**config.mk**
```make
export PLATFORM = ihp-sg13g2
export DESIGN_NAME = led_frame_sequencer
export DESIGN_NICKNAME = d
export VERILOG_FILES = /design/src/rtl/led_frame_sequencer.sv
export SDC_FILE = /design/constraint.sdc
export NUM_CORES = 1
export LEC_CHECK = 0
export ABC_AREA = 1
export BUFFER_PORTS_ARGS = -buffer_cell sg13g2_buf_1
export CORE_AREA = 20 20 199 202
export CTS_CLUSTER_SIZE = 6
export DETAILED_ROUTE_END_ITERATION = 12
export DIE_AREA = 0 0 219 222
export PLACE_DENSITY = 0.77
export SYNTH_ARGS = -nofsm -noshare
export SYNTH_HDL_FRONTEND = slang
export SYNTH_SLANG_ARGS = --single-unit
export TNS_END_PERCENT = 30
```
**constraint.sdc**
```tcl
create_clock -name clk -period 5 [get_ports clk]
set_input_delay 0.5 -clock clk [delete_from_list [all_inputs] [get_ports clk]]
set_output_delay 0.5 -clock clk [all_outputs]
set_load 0.02 [all_outputs]
```
**src/rtl/led_frame_sequencer.sv**
```systemverilog
// Frame scheduler: on each frame tick, snapshots colour/animation and streams NUM_PIXELS words to the
// WS2812 serializer, then holds the latch gap. Define GAMMA_CORRECT_EN to square each channel ((c*c)>>8).
module led_frame_sequencer #(
  parameter int NUM_PIXELS   = 16,
  parameter int TICK_DIV     = 833333,
  parameter int LATCH_CYCLES = 2600
) (
  input  logic        clk,
  input  logic        reset,
  input  logic        enable,
  input  logic [7:0]  r,
  input  logic [7:0]  g,
  input  logic [7:0]  b,
  input  logic [3:0]  anim_sel,
  output logic        pix_valid,
  input  logic        pix_ready,
  output logic [23:0] pix_data,
  output logic        pix_last,
  output logic        frame_done,
  output logic [7:0]  frame_count,
  output logic        overrun
);
  localparam int TW = (TICK_DIV > 2) ? $clog2(TICK_DIV) : 1;
  localparam int PW = (NUM_PIXELS > 2) ? $clog2(NUM_PIXELS) : 1;
  localparam int GW = (LATCH_CYCLES > 2) ? $clog2(LATCH_CYCLES) : 1;

  typedef enum logic [1:0] {IDLE, LOAD, SEND, GAP} state_t;

  state_t          state_q, state_d;
  logic [TW-1:0]   tick_cnt_q, tick_cnt_d;
  logic [PW-1:0]   idx_q, idx_d;
  logic [PW-1:0]   phase_q, phase_d;
  logic [GW-1:0]   gap_cnt_q, gap_cnt_d;
  logic [7:0]      frame_count_q, frame_count_d;
  logic            pending_q, pending_d;
  logic            overrun_q, overrun_d;
  logic [7:0]      sh_r_q, sh_r_d, sh_g_q, sh_g_d, sh_b_q, sh_b_d;
  logic [3:0]      sh_sel_q, sh_sel_d;

  logic            tick, go_load, gap_end, last_idx;
  logic [7:0]      lvl, anim_r, anim_g, anim_b;

  // Upper byte of an 8x8 product; shared by fade scaling and gamma squaring.
  function automatic logic [7:0] mul_hi(input logic [7:0] a, input logic [7:0] c);
    logic [15:0] p;
    p = {8'd0, a} * {8'd0, c};
    return p[15:8];
  endfunction

  function automatic logic [7:0] gamma(input logic [7:0] c);
`ifdef GAMMA_CORRECT_EN
    return mul_hi(c, c);
`else
    return c;
`endif
  endfunction

  assign tick     = enable && (tick_cnt_q == TW'(TICK_DIV - 1));
  assign go_load  = (state_q == IDLE) && enable && (pending_q || tick);
  assign gap_end  = (state_q == GAP) && (gap_cnt_q == GW'(LATCH_CYCLES - 1));
  assign last_idx = (idx_q == PW'(NUM_PIXELS - 1));

  always_comb begin
    state_d       = state_q;
    idx_d         = idx_q;
    phase_d       = phase_q;
    gap_cnt_d     = gap_cnt_q;
    frame_count_d = frame_count_q;
    sh_r_d        = sh_r_q;
    sh_g_d        = sh_g_q;
    sh_b_d        = sh_b_q;
    sh_sel_d      = sh_sel_q;
    tick_cnt_d    = (!enable || tick) ? '0 : tick_cnt_q + TW'(1);
    // A tick that finds a frame already queued is dropped and flagged.
    overrun_d     = overrun_q | (tick & pending_q);
    pending_d     = go_load ? 1'b0 : (tick ? 1'b1 : pending_q);
    case (state_q)
      IDLE: if (go_load) state_d = LOAD;
      LOAD: begin
        sh_r_d   = r;
        sh_g_d   = g;
        sh_b_d   = b;
        sh_sel_d = anim_sel;
        idx_d    = '0;
        state_d  = SEND;
      end
      SEND: if (pix_ready) begin
        if (last_idx) begin
          state_d   = GAP;
          gap_cnt_d = '0;
        end else begin
          idx_d = idx_q + PW'(1);
        end
      end
      GAP: begin
        if (gap_end) begin
          state_d       = IDLE;
          frame_count_d = frame_count_q + 8'd1;
          phase_d       = (phase_q == PW'(NUM_PIXELS - 1)) ? '0 : phase_q + PW'(1);
        end else begin
          gap_cnt_d = gap_cnt_q + GW'(1);
        end
      end
      default: state_d = IDLE;
    endcase
  end

  always_ff @(posedge clk) begin
    if (reset) begin
      state_q       <= IDLE;
      tick_cnt_q    <= '0;
      idx_q         <= '0;
      phase_q       <= '0;
      gap_cnt_q     <= '0;
      frame_count_q <= '0;
      pending_q     <= 1'b0;
      overrun_q     <= 1'b0;
    end else begin
      state_q       <= state_d;
      tick_cnt_q    <= tick_cnt_d;
      idx_q         <= idx_d;
      phase_q       <= phase_d;
      gap_cnt_q     <= gap_cnt_d;
      frame_count_q <= frame_count_d;
      pending_q     <= pending_d;
      overrun_q     <= overrun_d;
    end
  end

  // Shadow colour/animation carry data only; the SEND gate keeps them invisible until loaded.
  always_ff @(posedge clk) begin
    sh_r_q   <= sh_r_d;
    sh_g_q   <= sh_g_d;
    sh_b_q   <= sh_b_d;
    sh_sel_q <= sh_sel_d;
  end

  assign lvl = frame_count_q[7] ? {~frame_count_q[6:0], 1'b0} : {frame_count_q[6:0], 1'b0};

  always_comb begin
    anim_r = sh_r_q;
    anim_g = sh_g_q;
    anim_b = sh_b_q;
    case (sh_sel_q)
      4'd0: begin
        anim_r = '0;
        anim_g = '0;
        anim_b = '0;
      end
      4'd2: if (idx_q != phase_q) begin
        anim_r = '0;
        anim_g = '0;
        anim_b = '0;
      end
      4'd3: if (!frame_count_q[4]) begin
        anim_r = '0;
        anim_g = '0;
        anim_b = '0;
      end
      4'd4: begin
        anim_r = mul_hi(sh_r_q, lvl);
        anim_g = mul_hi(sh_g_q, lvl);
        anim_b = mul_hi(sh_b_q, lvl);
      end
      4'd5: if (idx_q[0]) begin
        anim_r = ~sh_r_q;
        anim_g = ~sh_g_q;
        anim_b = ~sh_b_q;
      end
      default: ;
    endcase
  end

  assign pix_valid   = (state_q == SEND);
  assign pix_last    = pix_valid && last_idx;
  assign pix_data    = pix_valid ? {gamma(anim_g), gamma(anim_r), gamma(anim_b)} : 24'd0;
  assign frame_done  = gap_end;
  assign frame_count = frame_count_q;
  assign overrun     = overrun_q;
endmodule

```
==> out/metrics.cfg <==
[timing]
tns_ns=0
holdWs_ns=0.267
period_minus_slack_ns=4.19
finClkSkew_ns=0.0153
grt_setup_unrepaired=no
final_hold_viol_count=0
drv_slew=0
tightest_slew_ns=0.413
drv_fanout=1
timing.fmax_mhz=239
setup_ws_ns=0.812
slew_headroom_pct=83.5
finalSetupViolCount=0
min_period_over_period_pct=83.8

[critical_path]
critPathTopFamily=simple AND/OR/NAND/NOR gates
end_kind=output pin
cp_max_fo=8
path_class=reg2out
crit_arrival_ns=3.69
required_ns=4.50
ff2ff_setup_slack_ns=2.54
crit_path_max_incr_delay_ns=0.40
path_buf_inv=6
cp_slowest_cell=xnor2_1
start_kind=register
cp_common_cell=nand2_2

[clock_network]
clock-sinks=80
cts_setup_buffers=0
insertion_delay_ns=0.30
hold_buffers=0
clkSlewWorstSetupHoldPaths_ns=0.03
numCtsBuffers=17
htreeDepth=4
cts_root_buf=buf_8
cts-resized-gates=0
clk_path_buf_depth=2
tritoncts=built

[floorplan]
die_h_um=222
nWellTaps=0
dieWidth_um=219
core_um2=31700
rows=47
start_util_pct=58.8
io_pins=68
dieArea_um2=48600

[yosys]
ys_seq_area_share_pct=21.0
synth.avg_cell_area_um2=10.9
netlist_top_cells_area=dfrbpq_1, nand2_1, nor2_1, xnor2_1, a21oi_1
syn_inst=1715
synth_top_cell_area_share_pct=21.0
netlist_area_um2=18700
ys_seq_elements=80
yosys.area.top_type=dfrbpq_1
synth-warning-count=1
synthDistinctLibCells=38

[finish]
final_cell_mix=nand2_1, nor2_1, inv_1
diodes=0
stdcell_count=1846
utilization_pct=62.6
stdcell_area_um2=19900
layout.nets=1880
final_common_cell=nand2_1
drive_gt1_share_pct=5.74
area_delta_synth_final_pct=6.50

[route]
wl_mm=36.4
first_pass_iters=5
drt_iter0_drc=491
drt-metal2-wl_mm=19.6
metal3_length_mm=15.0
vias_per_cell=5.70
post-route-drc-count=0
ant_nets=0
wl_metal4_mm=1.82
wl_per_cell_um=19.7
num_vias=10520

[power_and_ir_drop]
totalPowerFinal_mw=2.20
irDropWorstVdd_uv=4990
p_leak_nw=807
p_per_area_nw_per_um2=111

[outcome]
status=complete, but fails checks
violations=max-fanout violations

[placement]
post_dp_cell_area_um2=19100
gp_congestion=0.513
dp_hpwl_mm=30.4
io_buffers=67
pre_cts_ws_ns=1.16
dp.cells=1829

[grt]
grt_pass1_wl_mm=59.5
antenna_found_initial=0
grt_pass1_vias=10057
grt_usage_pct=10.1
overflow=0
grt_max_degree=17

[worst_hold_path]
hold_path_class=reg2reg

[flow_run]
drv_cap=0

## synthesized netlist by cell type
master and instances:
nand2_1 300, nor2_1 247, inv_1 195, a21oi_1 129, nand3_1 113, xnor2_1 112
dfrbpq_1 80, xor2_1 71, o21ai_1 62, nor2b_1 57, nor3_1 54, nand2_2 53
buf_1 45, nand2b_1 44, and2_1 21, nand3b_1 19, buf_8 16, a21o_1 11
nor2_2 10, nor4_1 10, a22oi_1 8, buf_2 8, inv_2 8, nand4_1 7
buf_4 6, a21oi_2 5, inv_4 5, nand2b_2 5, a221oi_1 2, and3_1 2
mux2_1 2, or2_1 2, and2_2 1, buf_16 1, dlygate4sd2_1 1, inv_16 1
or2_2 1, tiehi 1
## state kept, by name, indices dropped and copies added, names as in the netlist
signal and count:
idx_q 4, frame_count 8, sh_r_q 8, overrun 1
sh_g_q 8, sh_b_q 8, phase_q 4, gap_cnt_q 12
tick_cnt_q 20, pending_q 1, state_q 2, sh_sel_q 4
## path summary, 6_finish.rpt
kind / start / endpoint / cells after the start
max: frame_count[7] / pix_data[15] / 29
min: tick_cnt_q[0] / tick_cnt_q[0] / 1
max reg2reg: tick_cnt_q[0] / tick_cnt_q[19] / 28
min reg2reg: tick_cnt_q[0] / tick_cnt_q[0] / 1
## layout make-up
cell class | instances | area [um^2]
Clock buffer | 17 | 749
Tie cell | 80 | 581
Fill cell | 1827 | 11900
Sequential cell | 80 | 3920
Timing Repair Buffer | 112 | 813
Inverter | 209 | 1210
Multi-Input combinational cell | 1348 | 12600
## layer usage
| metal | part of all wire (%) | up-vias | global-route usage [%] |
|---|---|---|---|
| Metal3 | 41 | 311 | 15.3 |
| Metal2 | 54 | 4589 | 26.3 |
| Metal1 | - | 5614 | - |
| Metal5 | 0.047 | - | 0 |
| Metal4 | 5.0 | 6 | 0.147 |
## power breakdown
| part | internal [mW] | switching (mW) |
|---|---|---|
| Clock | 0.478 | 0.211 |
| Combinational | 0.0987 | 0.269 |
| Sequential | 1.02 | 0.120 |
| Total | 1.60 | 0.600 |
## cells by family after synthesis
group                  Yosys count  synth area share [%]
AO/OA/AOI/OAI                  217                  11.0
XOR/XNOR                       183                  14.2
buffers and inverters          286                  11.4
flip-flops                      80                  21.0
multiplexers                     2                 0.195
other                            1                0.0389
AND/OR/NAND/NOR                946                  42.0
No activity file was read; power rests on OpenSTA's default activity.
